## src/rtl/sr_cmd_pkg.sv

```systemverilog
// sr_cmd_pkg: shared types and constants for the sr_ff command generator.
//   state_e : one-hot FSM encoding (IDLE / DRIVE / CHECK)
//   cmd_e   : latched command (SET / CLR)
//   drive_t : registered s/r/en drive bundle
//   sat_inc : saturating increment for the optional statistics counters
package sr_cmd_pkg;

  typedef enum logic [2:0] {
    ST_IDLE  = 3'b001,
    ST_DRIVE = 3'b010,
    ST_CHECK = 3'b100
  } state_e;

  typedef enum logic {
    CMD_SET = 1'b0,
    CMD_CLR = 1'b1
  } cmd_e;

  typedef struct packed {
    logic s;
    logic r;
    logic en;
  } drive_t;

  localparam int DEB_CYCLES_DEF   = 4;
  localparam int PULSE_CYCLES_DEF = 1;
  localparam int DEB_W_DEF        = 8;
  localparam int STAT_W           = 8;

  // Channel indices into the per-channel request vectors.
  localparam int CH_SET = 0;
  localparam int CH_CLR = 1;

  function automatic logic [STAT_W-1:0] sat_inc(input logic [STAT_W-1:0] v);
    return (&v) ? v : v + STAT_W'(1);
  endfunction

endpackage

```

## src/rtl/sr_debounce.sv

```systemverilog
// sr_debounce: one request channel.
//   2-flop synchronizer -> debounce counter -> rising-edge pulse.
//   clk   : rising-edge clock
//   reset : async active-low reset
//   raw   : asynchronous, possibly bouncing request line
//   rise  : 1-cycle pulse when the debounced level goes 0 -> 1
// The debounced level follows the synced value only after it has
// disagreed for DEB_CYCLES consecutive edges; any agreement restarts.
module sr_debounce
  import sr_cmd_pkg::*;
#(
  parameter int DEB_CYCLES = DEB_CYCLES_DEF,
  parameter int DEB_W      = DEB_W_DEF
) (
  input  logic clk,
  input  logic reset,
  input  logic raw,
  output logic rise
);

  localparam logic [DEB_W-1:0] CNT_LAST = DEB_W'(DEB_CYCLES - 1);

  logic             sync1, sync2;
  logic             lvl, lvl_d;
  logic [DEB_W-1:0] cnt;

  always_ff @(posedge clk or negedge reset) begin
    if (!reset) begin
      sync1 <= 1'b0;
      sync2 <= 1'b0;
      lvl   <= 1'b0;
      lvl_d <= 1'b0;
      cnt   <= '0;
    end else begin
      sync1 <= raw;
      sync2 <= sync1;
      lvl_d <= lvl;
      if (sync2 == lvl) begin
        cnt <= '0;
      end else if (cnt == CNT_LAST) begin
        lvl <= sync2;
        cnt <= '0;
      end else begin
        cnt <= cnt + DEB_W'(1);
      end
    end
  end

  // Only rising debounced edges produce events; falls are ignored.
  assign rise = lvl & ~lvl_d;

endmodule

```

## src/rtl/sr_cmd_gen.sv

```systemverilog
// sr_cmd_gen: turns raw set/clear requests into clean, exclusive s/r/en
// pulses for an sr_ff and verifies the returned q afterwards.
//   clk, reset        : clock / async active-low reset
//   set_req, clr_req  : raw async request lines (debounced internally)
//   q_fb              : q from the downstream sr_ff, checked in CHECK
//   err_clr           : synchronous clear of fb_err (set wins)
//   s, r, en          : registered drive outputs
//   busy              : high in DRIVE or CHECK
//   conflict          : 1-cycle pulse when both channels request in IDLE
//   fb_err            : sticky feedback mismatch flag
// Optional (macro SR_CMD_STATS_EN): set_cnt, clr_cnt, conf_cnt saturating
// statistics counters.
module sr_cmd_gen
  import sr_cmd_pkg::*;
#(
  parameter int DEB_CYCLES   = DEB_CYCLES_DEF,
  parameter int PULSE_CYCLES = PULSE_CYCLES_DEF,
  parameter int DEB_W        = DEB_W_DEF
) (
  input  logic clk,
  input  logic reset,
  input  logic set_req,
  input  logic clr_req,
  input  logic q_fb,
  input  logic err_clr,
  output logic s,
  output logic r,
  output logic en,
  output logic busy,
  output logic conflict,
  output logic fb_err
`ifdef SR_CMD_STATS_EN
  ,
  output logic [STAT_W-1:0] set_cnt,
  output logic [STAT_W-1:0] clr_cnt,
  output logic [STAT_W-1:0] conf_cnt
`endif
);

  localparam int            PW        = (PULSE_CYCLES > 1) ? $clog2(PULSE_CYCLES) : 1;
  localparam logic [PW-1:0] PCNT_LAST = PW'(PULSE_CYCLES - 1);

  logic [1:0] raw, ev;
  assign raw = {clr_req, set_req};

  for (genvar c = 0; c < 2; c++) begin : g_ch
    sr_debounce #(
      .DEB_CYCLES(DEB_CYCLES),
      .DEB_W     (DEB_W)
    ) u_deb (
      .clk  (clk),
      .reset(reset),
      .raw  (raw[c]),
      .rise (ev[c])
    );
  end

  state_e        state, state_nxt;
  cmd_e          cmd, cmd_nxt;
  logic [1:0]    pend, pend_nxt, req;
  logic [PW-1:0] pcnt, pcnt_nxt;
  drive_t        drv, drv_nxt;
  logic          busy_nxt, conf_nxt;
  logic          chk_fail, enter_chk;

  always_ff @(posedge clk or negedge reset) begin
    if (!reset) begin
      state    <= ST_IDLE;
      cmd      <= CMD_SET;
      pend     <= '0;
      pcnt     <= '0;
      drv      <= '0;
      busy     <= 1'b0;
      conflict <= 1'b0;
    end else begin
      state    <= state_nxt;
      cmd      <= cmd_nxt;
      pend     <= pend_nxt;
      pcnt     <= pcnt_nxt;
      drv      <= drv_nxt;
      busy     <= busy_nxt;
      conflict <= conf_nxt;
    end
  end

  always_comb begin
    state_nxt = state;
    cmd_nxt   = cmd;
    pend_nxt  = pend;
    pcnt_nxt  = pcnt;
    conf_nxt  = 1'b0;
    req       = ev | pend;
    unique case (state)
      ST_IDLE: begin
        if (&req) begin
          // Simultaneous set and clear: drop both, including pendings.
          conf_nxt = 1'b1;
          pend_nxt = '0;
        end else if (req[CH_SET]) begin
          state_nxt        = ST_DRIVE;
          cmd_nxt          = CMD_SET;
          pend_nxt[CH_SET] = 1'b0;
          pcnt_nxt         = '0;
        end else if (req[CH_CLR]) begin
          state_nxt        = ST_DRIVE;
          cmd_nxt          = CMD_CLR;
          pend_nxt[CH_CLR] = 1'b0;
          pcnt_nxt         = '0;
        end
      end
      ST_DRIVE: begin
        pend_nxt = pend | ev;  // one-deep; repeats collapse
        if (pcnt == PCNT_LAST) state_nxt = ST_CHECK;
        else                   pcnt_nxt  = pcnt + PW'(1);
      end
      ST_CHECK: begin
        pend_nxt  = pend | ev;
        state_nxt = ST_IDLE;
      end
      default: state_nxt = ST_IDLE;
    endcase
    // Outputs are registered from the next state so they line up with it.
    drv_nxt.en = (state_nxt == ST_DRIVE);
    drv_nxt.s  = drv_nxt.en & (cmd_nxt == CMD_SET);
    drv_nxt.r  = drv_nxt.en & (cmd_nxt == CMD_CLR);
    busy_nxt   = (state_nxt != ST_IDLE);
  end

  assign s  = drv.s;
  assign r  = drv.r;
  assign en = drv.en;

  assign chk_fail  = (state == ST_CHECK) & (q_fb != (cmd == CMD_SET));
  assign enter_chk = (state == ST_DRIVE) & (state_nxt == ST_CHECK);

  always_ff @(posedge clk or negedge reset) begin
    if (!reset)       fb_err <= 1'b0;
    else if (chk_fail) fb_err <= 1'b1;
    else if (err_clr)  fb_err <= 1'b0;
  end

`ifdef SR_CMD_STATS_EN
  always_ff @(posedge clk or negedge reset) begin
    if (!reset) begin
      set_cnt  <= '0;
      clr_cnt  <= '0;
      conf_cnt <= '0;
    end else begin
      if (enter_chk && cmd == CMD_SET) set_cnt <= sat_inc(set_cnt);
      if (enter_chk && cmd == CMD_CLR) clr_cnt <= sat_inc(clr_cnt);
      if (conf_nxt)                    conf_cnt <= sat_inc(conf_cnt);
    end
  end
`else
  logic unused_stats;
  assign unused_stats = enter_chk;
`endif

endmodule

```

## config.mk

```make
export PLATFORM = ihp-sg13g2
export DESIGN_NAME = sr_cmd_gen
export DESIGN_NICKNAME = d
export VERILOG_FILES = /design/src/rtl/sr_cmd_pkg.sv /design/src/rtl/sr_debounce.sv /design/src/rtl/sr_cmd_gen.sv
export SDC_FILE = /design/constraint.sdc
export NUM_CORES = 1
export LEC_CHECK = 0
export BUFFER_PORTS_ARGS = -buffer_cell sg13g2_buf_2
export CORE_MARGIN = 17
export CORE_UTILIZATION = 61
export CTS_CLUSTER_DIAMETER = 200
export DETAILED_ROUTE_END_ITERATION = 12
export GPL_TIMING_DRIVEN = 0
export PLACE_DENSITY = 0.81
export SLEW_MARGIN = 5
export SYNTH_ARGS = -nofsm -noshare
export SYNTH_HDL_FRONTEND = slang
export SYNTH_SLANG_ARGS = --single-unit
```

## constraint.sdc

```tcl
create_clock -name clk -period 1.6 [get_ports clk]
set_input_delay 0 -clock clk [delete_from_list [all_inputs] [get_ports clk]]
set_output_delay 0 -clock clk [all_outputs]
set_load 0.02 [all_outputs]
```

# Yosys cells after proc, flatten, opt, wreduce, memory -nomap -nowiden
# Index checks and enable logic that the tools add are counted.
# totals
register_bits	37
latch_bits	0
mem_bits_rw	0
romBits	0
input_bits	6
output_inout_bits	6
word_cells	87
n_memories	0
# op_classes
addsub	3
multipliers	0
div_mod_pow	0
order_cmp	0
n_eq_ne	15
shift	0
muxes	26
bitwise	12
n_reduce_logical	10
# op_table
op	n
$mux W8	4
$add A8 B1 Y8 const B	2
$eq A8 B2 Y1 const B	2
$mux W1	14
$mux W3	4
$ne A3 B3 Y1 const B	4
$reduce_and A2 Y1	4
$eq A3 B2 Y1 const B	2
$not A1 Y1	6
$pmux W3 S2	1
$reduce_and A3 Y1	2
$reduce_bool A2 Y1	3
$and A1 B1 Y1	5
$pmux W2 S2	1
$eq A3 B1 Y1 const B	1
$eq A3 B3 Y1 const B	1
$ne A3 B1 Y1 const B	1
$eq A1 B1 Y1	2
$mux W2	1
$ne A2 B2 Y1 const B	1
$or A2 B2 Y2	1
$pmux W1 S2	1
$reduce_or A2 Y1	1
$add A1 B1 Y1 const B	1
$ne A1 B1 Y1	1

# Longest topological paths before layout
# Gate-level depths: netlist (run 1).
# depth
word_depth	9
mapped_depth	4
mapped_depth_nobuf	4

# Hierarchy
# From an unflattened synthesis (run 1), not the netlist that was laid out.
# unflattened
cells_unflattened	142
hier_area_um2	2797.7
# modules_own_cells
module	n_inst	cells_per_inst	area_each_um2	seq_area_each_um2
sr_debounce	2	50	988.8	587.9
sr_cmd_gen	1	42	820.0	538.9

# Worst setup path after synthesis (run 1)
# No wires, ideal clock.
# synth_timing
path_type	reg2reg
start	register g_ch[1].u_deb.cnt[0]
end	register g_ch[1].u_deb.cnt[7]
setup_time_ps	125
arrival_ps	713
required_ps	1475
setup_slack_ps	763
stages_incl_launch_ff	5
path_buffers	0
synth_period_minus_slack_ps	837
path_cell_list	dfrbpq_1 and4_2 nand4_1 xor2_1 nor2_1
# synth_between
elab_chain_cells	3
word_cells_on_any_way	4
classes_between	add/sub: 1; eq/ne: 1; mux: 2
# synth_rtl
item	line_no	text
start, declared	sr_debounce.sv:25	logic [DEB_W-1:0] cnt;
start signal, assigned	sr_debounce.sv:44	cnt <= cnt + DEB_W'(1);
$add A8 B1 Y8 or $eq A8 B2 Y1 (tied branches)	sr_debounce.sv:44, sr_debounce.sv:40	
$mux W8 (*)	sr_debounce.sv:40	end else if (cnt == CNT_LAST) begin
$mux W8 (*)	sr_debounce.sv:38	if (sync2 == lvl) begin
# Mark *: on every way between the ends. The rest lies on a longest branch, timed or not.
# A chain may end at the register's enable or synchronous reset.

# Worst setup path after layout (run 1)
# layout_timing
start	register g_ch[0].u_deb.cnt[0]
end	register g_ch[0].u_deb.cnt[7]
# layout_between
elab_chain_cells	3
word_cells_on_any_way	4
classes_between	add/sub: 1; eq/ne: 1; mux: 2
# layout_rtl
item	line_no
start, declared	sr_debounce.sv:25
start signal, assigned	sr_debounce.sv:44
$add A8 B1 Y8 or $eq A8 B2 Y1 (tied branches)	sr_debounce.sv:44, sr_debounce.sv:40
$mux W8 (*)	sr_debounce.sv:40
$mux W8 (*)	sr_debounce.sv:38
# Marked as above.

==> flow_summary.yaml, run 1 <==
global_routing:
  antenna_found_initial: 0
  grt_max_degree: 9
  grt_overall_usage: 0.0513
  vias_in_the_first_global_route: 928
  grt_overflow_total: 0
  grt_first_pass_wirelength_um: 5310
sta:
  whs_ps: 20.6
  slew_viol_final: 0
  fmax_ghz: 1.07
  final_hold_viol_count: 0
  fanout_violations: 0
  clock_skew_ps: 8.95
  rsz0062_at_grt: "false"
  timing.final.ws_setup_ps: 662
  setup_tns_ps: 0
  timing.final.crit_period_ps: 938
  final_min_period_over_clock_period: 0.586
  final_setup_violating_endpoints: 0
  transition_time_at_the_pin_with_the_least_slew_margin_ps: 321
  slew_headroom: 0.872
setup_path:
  cpLargestDelayFamily: "simple AND/OR/NAND/NOR gates"
  path_cells: "and4_1 -> nand4_1 -> xor2_1 -> nor2_1"
  reg2reg_setup_slack_ps: 660
  crit_path_capture_type: "register"
  cp_num_buf_inv: 0
  critical_path.max_fanout: 5
  timing_worst_setup_path_type: "reg2reg"
  cp_data_arrival_time_ps: 1040
  critPathRequiredTime_ps: 1710
  worst_setup_path_start_kind: "register"
  critical_path.slowest_cell: "and4_1"
  crit_path_max_incr_delay_ps: 250
place:
  global_placement_routability_congestion: 0.461
  dpl_worst_slack_ps: 691
  io_buffer_count: 11
  dp_hpwl_um: 2200
  placedCellCount: 141
  place_area_um2: 2750
layout:
  drive_gt1_frac: 0.146
  nNetsFinal: 161
  layout-area-overhead-vs-synth_pct: 11.6
  fill_cells: 155
  final_cell_count_no_fill: 158
  postLayoutCoreUtil: 0.742
  num_antenna_cells: 0
  fin_area_um2: 2910
power:
  leakagePower_nw: 80.8
  total_power_consumption_mw: 2.16
  power.density_nw_per_um2: 743
  irDropWorstVdd_mv: 5.52
logic_synthesis:
  yosysUniqueCellTypes: 22
  gate_count_after_technology_mapping: 124
  yosys_warnings: 1
  avgSynthCellArea_um2: 21.0
  seq_area_frac_synth: 0.658
  yosysTopAreaCellShare: 0.658
  synth_area_leader_cell: "dfrbpq_1"
  synth.cells.most_frequent: "dfrbpq_1, nor2_1, nand2_1"
  yosysMostFrequentCell: "dfrbpq_1"
  ys.flop_type: "dfrbpq_1"
  synthesized_net_count: 130
  yosys-top-cells-area: "dfrbpq_1, nor2_1, xor2_1"
  yosys_register_bits: 35
  synth_area_um2: 2610
routing:
  ant_nets: 0
  first_iter_violations: 41
  drt_wl_total_um: 3200
  routed_via_density: 5.94
  route.vias.total: 938
  post-route-drc-count: 0
  detail_route.wl_per_cell_um: 20.2
  dr.pass1.iters: 4
cts:
  postCtsResizedCells: 0
  tritoncts_num_sinks: 35
  ctsLongestPathBuffers: 2
  worst_setup_hold_path_clk_slew_ps: 60
  root_buffer: "buf_2"
  h-tree-depth: 3
  number_of_buffers_added_by_the_clock_tree_synthesis_step: 9
  clock_latency_ps: 230
  tritoncts: "built"
floorplanning:
  die-width_um: 99.4
  core.rowCount: 16
  die_height_um: 99.4
  tap-cell-count: 0
  floorplan.initialDensity: 0.665
  placeableCoreArea_um2: 3920
  ios: 12
  die_area_um2: 9870
job:
  maxCapViolCount: 0
run_status:
  outcome: "finished, final reports clean"
min_path:
  hold_path_class: "in2reg"
-- placed cells by master (no fill, tap or decap), drive strengths merged --
master and count:
xnor2 8, nor2b 4, mux2 2, nor4 2
and4 2, a21o 1, or4 1, nand3 6
nand2 10, or3 1, xor2 9, nand4 2
nand2b 1, dlygate4sd3 3, nor2 24, inv 7
dfrbpq 35, buf 26, a21oi 6, or2 2
nor3 3, o21ai 3
-- layout make-up --
class	instances	area, µm²	area share
clock buffers	9	81.6	0.0281
clock inverters	5	27.2	0.00936
inverters	2	10.9	0.00375
multi-input cells	87	880	0.303
flip-flops and latches	35	1710	0.590
repair buffers	20	192	0.0662
-- worst paths after layout --
check / startpoint / endpoint / depth (start not counted)
worst min register to register: g_ch[0].u_deb.sync1 / g_ch[0].u_deb.sync2 / 0
worst max-delay path: g_ch[0].u_deb.cnt[0] / g_ch[0].u_deb.cnt[7] / 4
worst max register to register: g_ch[0].u_deb.cnt[0] / g_ch[0].u_deb.cnt[7] / 4
worst min-delay path: q_fb / fb_err / 4
max in group asynchronous: reset / g_ch[0].u_deb.lvl_d / 4
min in group asynchronous: reset / g_ch[1].u_deb.lvl_d / 2
-- power by group --
part / switching [mW] / total, mW / internal (mW)
Sequential: 0.0828 / 1.50 / 1.41
Clock: 0.193 / 0.313 / 0.120
Combinational: 0.193 / 0.352 / 0.159
Total: 0.469 / 2.16 / 1.69
-- tightest hold or removal path, cell delays in order --
cell and delay (ps):
buf_2 50, xnor2_1 60, nand3_1 50, o21ai_1 50
-- layer usage --
layer,wire [µm],track usage
Metal2,1660,0.129
Metal3,1450,0.0810
Metal4,76,0.00151
Metal5,0,0
-- kinds of logic (layout without fill, tap and decap cells) --
group                     count (synthesis)  count (layout)  synth area share
DFF                                      35              35             0.658
muxes                                     2               2            0.0139
and+or+nand+nor                          58              58             0.193
AOI/OAI and AO/OA                        10              10            0.0362
buffers and inverters                     2              36           0.00418
xor gates and xnor gates                 17              17            0.0947
-- flip-flops by register name, indices dropped and copies added (netlist names), 2 cells and up --
signal,cells
g_ch.u_deb.cnt,16
state,3
g_ch.u_deb.lvl,2
g_ch.u_deb.lvl_d,2
g_ch.u_deb.sync1,2
g_ch.u_deb.sync2,2
pend,2
-- repair_timing --
item / CTS / global route
endpoints found under the hold margin: 3 / 0
hold buffers: 3 / 0
setup buffers: 0 / 0
(Power assumes the default switching activity.)
==> inputs of run 2 (changes only) <==
- CORE_UTILIZATION: 61 -> 57
- PLACE_DENSITY: 0.81 -> 0.76
- clock period: 1.6 -> 0.9 ns (I/O delays scaled with it)
==> run 2 against run 1 <==
  * First-iteration DRC count is 71% higher
  * Clock skew is 6.3 ps lower
  * Core utilization is 3.7 points lower
  * Register-to-register slack worse by 660 ps
  * Critical path depth stayed put
  * Sequential share of layout area is 2.1 points lower
  * Worst hold slack better by 180 ps
  * Largest cell class unchanged
==> flow_summary.yaml, run 2 (synthesis results as in run 1) <==
layout:
  largestRegisters: "g_ch.u_deb.cnt (16), state (3)"
  mostFrequentLayoutCells: "dfrbpq_1, nor2_1, buf_2"
  largest_register: "g_ch.u_deb.cnt"
  nNetsFinal: 171
  num_antenna_cells: 0
  largest_reg_flops: 16
  layout-area-overhead-vs-synth_pct: 16.9
  final_cell_count_no_fill: 168
  drive_gt1_frac: 0.220
  final_common_cell: "dfrbpq_1"
floorplanning:
  core.rowCount: 17
  placeableCoreArea_um2: 4320
  die_area_um2: 10300
  floorplan.initialDensity: 0.603
  tap-cell-count: 0
  die-width_um: 102
  die_height_um: 102
  ios: 12
routing:
  wl_metal2_um: 2070
  dr.pass1.iters: 4
  detail_route.wl_per_cell_um: 21.0
  route.vias.total: 982
  post-route-drc-count: 0
  first_iter_violations: 70
  routed_via_density: 5.85
  dr_wl_metal3_um: 1420
  ant_nets: 0
  dr_wl_metal4_um: 34
  drt_wl_total_um: 3520
setup_path:
  critical_path.max_fanout: 3
  timing_worst_setup_path_type: "reg2reg"
  worst_setup_path_start_kind: "register"
  critPathRequiredTime_ps: 1020
  crit_path_capture_type: "register"
  cp_data_arrival_time_ps: 1020
sta:
  transition_time_at_the_pin_with_the_least_slew_margin_ps: 342
  fmax_ghz: 1.11
  timing.final.ws_setup_ps: 2.06
  setup_tns_ps: 0
  rsz0062_at_grt: "true"
  final_setup_violating_endpoints: 0
  clock_skew_ps: 2.62
  fanout_violations: 0
  final_min_period_over_clock_period: 0.998
  timing.final.crit_period_ps: 898
  slew_headroom: 0.864
  slew_viol_final: 0
  final_hold_viol_count: 0
cts:
  clock_latency_ps: 240
  number_of_buffers_added_by_the_clock_tree_synthesis_step: 9
  root_buffer: "buf_2"
  worst_setup_hold_path_clk_slew_ps: 60
  tritoncts: "built"
  tritoncts_num_sinks: 35
  h-tree-depth: 3
  ctsLongestPathBuffers: 2
power:
  leakagePower_nw: 96.3
  irDropWorstVdd_mv: 10.0
  power.density_nw_per_um2: 1290
place:
  dp_hpwl_um: 2300
  dpl_worst_slack_ps: -16.1
  global_placement_routability_congestion: 0.473
  placedCellCount: 140
  io_buffer_count: 11
global_routing:
  antenna_found_initial: 0
  grt_first_pass_wirelength_um: 5620
  grt_overflow_total: 0
  vias_in_the_first_global_route: 945
  grt_max_degree: 9
  grt_overall_usage: 0.0506
min_path:
  hold_path_class: "reg2reg"
job:
  maxCapViolCount: 0
run_status:
  outcome: "finished, final reports clean"
==> run 2: final timing paths <==
path / from / depth (start not counted) / slack [ps] / end
hold / removal: g_ch[0].u_deb.sync1 / 0 / 200 / g_ch[0].u_deb.sync2
setup reg to reg: g_ch[1].u_deb.cnt[2] / 4 / 2 / g_ch[1].u_deb.lvl
max in group asynchronous: reset / 4 / 50 / g_ch[1].u_deb.sync2
setup / recovery: g_ch[1].u_deb.cnt[2] / 4 / 2 / g_ch[1].u_deb.lvl
hold reg to reg: g_ch[0].u_deb.sync1 / 0 / 200 / g_ch[0].u_deb.sync2
min in group asynchronous: reset / 2 / 300 / g_ch[1].u_deb.lvl_d
==> run 2: cell type report <==
class                      count  area [µm²]
clock inverter                 5        27.2
multi-input combinational     87         911
clock buffer                   9        81.6
inverter                       2        10.9
sequential                    35        1730
fill                         199        1270
timing repair buffer          30         283
==> run 2: worst max-delay path, cell delays in order, from the launching register on <==
cell and delay (ps):
dfrbpq_2 200, or4_1 220, nor3_2 110, nand3_1 110, mux2_1 150
==> run 2: repair_timing <==
item,CTS,global route
endpoints found under the hold margin,4,0
setup buffers,2,7
hold buffers,5,0
gates resized for setup,4,10
gates cloned,0,0
endpoints found under the setup margin,3,11
pin swaps,4,5
==> run 2: metal layers <==
metal | vias to the layer above | GRT usage | part of all wire
Metal1 | 526 | - | -
Metal2 | 442 | 0.141 | 0.59
Metal3 | 14 | 0.0712 | 0.40
Metal4 | 0 | 0 | 0.0097
Metal5 | - | 0 | 0
==> run 2: power breakdown <==
| part | switching, mW | internal [mW] |
|---|---|---|
| combinational | 0.391 | 0.318 |
| sequential | 0.137 | 2.53 |
| clock | 0.340 | 0.213 |
| total | 0.868 | 3.06 |
==> run 2: metrics by stage <==
step	utilization	hold slack [ps]	power, mW	cell area [µm²]
after CTS	0.684	201	3.89	2950
final	0.705	201	3.93	3040
after detailed placement	0.635	91.0	3.32	2740
after global routing	0.705	188	4.11	3040
after global placement	0.626	91.1	3.28	2710
after floorplan	-	32.2	3.11	2610
==> inputs of run 3 (changes only) <==
--- a/config.mk
+++ b/config.mk
@@ -17,2 +17,3 @@
 export SYNTH_HDL_FRONTEND = slang
+export SYNTH_HIERARCHICAL = 1
 export SYNTH_SLANG_ARGS = --single-unit
--- a/constraint.sdc
+++ b/constraint.sdc
@@ -3,2 +3,2 @@
 set_output_delay 0 -clock clk [all_outputs]
-set_load 0.02 [all_outputs]
+set_load 0.1 [all_outputs]
==> run 3 against run 2 <==
  * Worst setup slack better by 45 ps
  * Die area up 4.9%
  * Sequential power up 4%
  * Clock power up 40%
  * Synthesized area up 7.4%
  * First-iteration DRC count up 49%
  * Critical path depth unchanged
  * Total power up 14%
  * Cell count up 6.0%
  * Critical endpoint is now g_ch[1].u_deb/cnt[5]
  * Largest power group unchanged
==> flow_summary.yaml, run 3 <==
run_status:
  outcome: "finished, final reports clean"
place:
  global_placement_routability_congestion: 0.458
  dp_hpwl_um: 2820
  io_buffer_count: 11
  placedCellCount: 158
  place_area_um2: 2940
setup_path:
  crit_path_capture_type: "register"
  cp_data_arrival_time_ps: 950
  timing_worst_setup_path_type: "reg2reg"
  critical_path.max_fanout: 7
  critPathRequiredTime_ps: 990
  worst_setup_path_start_kind: "register"
logic_synthesis:
  yosysUniqueCellTypes: 26
  main_combinational_cell_family_by_area_after_synthesis: "simple AND/OR/NAND/NOR gates"
  synth.cells.most_frequent: "dfrbpq_1, nand2b_1, nor2_1"
  ys.flop_type: "dfrbpq_1"
  synth_compound_gate_area_share: 0.0616
  gate_count_after_technology_mapping: 142
  synthesized_net_count: 148
  yosys-top-cells-area: "dfrbpq_1, nand2b_1, nor2_1"
  seq_area_frac_synth: 0.613
  yosysMostFrequentCell: "dfrbpq_1"
  yosysTopAreaCellShare: 0.613
  synth_area_leader_cell: "dfrbpq_1"
  synth_simple_gate_area_frac: 0.235
  yosys-mux-area-fraction: 0.0130
  synth-xor-area-share: 0.0519
  avgSynthCellArea_um2: 19.7
  yosys_register_bits: 35
  synth_area_um2: 2800
  yosys_warnings: 5
routing:
  route.vias.total: 1169
  post-route-drc-count: 0
  dr.pass1.iters: 4
  first_iter_violations: 104
  drt_wl_total_um: 4120
  routed_via_density: 6.57
  ant_nets: 0
  detail_route.wl_per_cell_um: 23.2
global_routing:
  grt_overall_usage: 0.0554
  grt_first_pass_wirelength_um: 6500
  grt_max_degree: 9
  grt_overflow_total: 0
  vias_in_the_first_global_route: 1121
  antenna_found_initial: 0
floorplanning:
  tap-cell-count: 0
  ios: 12
  placeableCoreArea_um2: 4740
  floorplan.initialDensity: 0.591
  die-width_um: 104
  die_area_um2: 10800
  core.rowCount: 18
  die_height_um: 104
cts:
  tritoncts: "built"
  number_of_buffers_added_by_the_clock_tree_synthesis_step: 9
  tritoncts_num_sinks: 35
  root_buffer: "buf_4"
  worst_setup_hold_path_clk_slew_ps: 40
  ctsLongestPathBuffers: 2
  clock_latency_ps: 220
  h-tree-depth: 3
layout:
  num_antenna_cells: 0
  final_common_cell: "dfrbpq_1"
  drive_gt1_frac: 0.208
  mostFrequentLayoutCells: "dfrbpq_1, inv_1, nand2b_1"
  multi_input_comb_area_um2: 1020
  nNetsFinal: 179
  final_cell_count_no_fill: 178
  largest_register: "g_ch.u_deb/cnt"
  largest_reg_flops: 16
  fill_cells: 215
  postLayoutCoreUtil: 0.672
  layout-area-overhead-vs-synth_pct: 13.8
  fin_area_um2: 3180
  largestRegisters: "g_ch.u_deb/cnt (16), state (3)"
  ff_latch_area_um2: 1730
sta:
  setup_tns_ps: 0
  slew_viol_final: 0
  timing.final.crit_period_ps: 853
  fmax_ghz: 1.17
  final_min_period_over_clock_period: 0.947
  whs_ps: 31.8
  clock_skew_ps: 4.39
  fanout_violations: 0
  final_setup_violating_endpoints: 0
  final_hold_viol_count: 0
  slew_headroom: 0.907
  transition_time_at_the_pin_with_the_least_slew_margin_ps: 232
power:
  irDropWorstVdd_mv: 7.43
  power.density_nw_per_um2: 1410
  leakagePower_nw: 115
job:
  maxCapViolCount: 0
min_path:
  hold_path_class: "in2reg"
run 3: cell count changes after synthesis, moves of 6 or more:
cell      delta
inv_1        +8
nor2_1      -11
a221oi_1     +6
nand2b_1    +13
run 3: repair_timing:
action	in CTS	in global routing
setup buffers	0	1
gates resized for setup	1	8
endpoints found under the hold margin	3	0
setup endpoints to repair	1	8
pin swaps	0	3
hold buffers	3	0
run 3: cells by family (layout without fill, tap and decap cells):
logic type,count (synthesis),in the layout
xor gates and xnor gates,10,10
and+or+nand+nor,68,68
DFF,35,35
AOI/OAI and AO/OA,15,15
buffers and inverters,12,48
muxes,2,2
run 3: worst paths after layout:
| check | start | end | slack (ps) | depth (start not counted) |
|---|---|---|---|---|
| worst max-delay path | g_ch[1].u_deb/cnt[1] | g_ch[1].u_deb/cnt[5] | 50 | 4 |
| worst min-delay path | q_fb | fb_err | 30 | 4 |
| worst max register to register | g_ch[1].u_deb/cnt[1] | g_ch[1].u_deb/cnt[5] | 50 | 4 |
| worst min register to register | g_ch[0].u_deb/sync1 | g_ch[0].u_deb/sync2 | 200 | 0 |
| max in group asynchronous | reset | busy | 430 | 3 |
| min in group asynchronous | reset | r | 170 | 2 |
run 3: cell type report:
cell class / count / share of cell area
Timing Repair Buffer: 20 / 0.0604
Sequential cell: 35 / 0.543
Clock inverter: 5 / 0.00855
Multi-Input combinational cell: 95 / 0.320
Buffer: 2 / 0.00570
Clock buffer: 11 / 0.0456
Inverter: 10 / 0.0171
run 3: layer usage:
layer | vias to the layer above | wire length, µm | share of wire | global-route usage
Metal1 | 588 | - | - | -
Metal2 | 530 | 2140 | 0.52 | 0.147
Metal3 | 49 | 1690 | 0.41 | 0.0795
Metal4 | 2 | 292 | 0.071 | 0.00499
Metal5 | - | 2 | 0.00048 | 0
run 3: report_power, final:
| part | switching [mW] | internal (mW) | total (mW) |
|---|---|---|---|
| logic | 0.614 | 0.326 | 0.939 |
| registers | 0.200 | 2.57 | 2.77 |
| clock network | 0.367 | 0.408 | 0.775 |
run 3: worst max-delay path: stages (launching register included):
cell	delay [ps]
dfrbpq_1	230
and4_1	180
buf_2	120
nand4_1	140
nand2b_1	70
run 3: stage by stage:
stage	total power, mW	setup slack [ps]
2_1_floorplan	3.44	92.1
3_3_place_gp	3.62	44.3
3_5_place_dp	3.66	18.1
4_1_cts	4.45	2.92
5_1_grt	4.71	-1.21
6_report	4.49	47.3
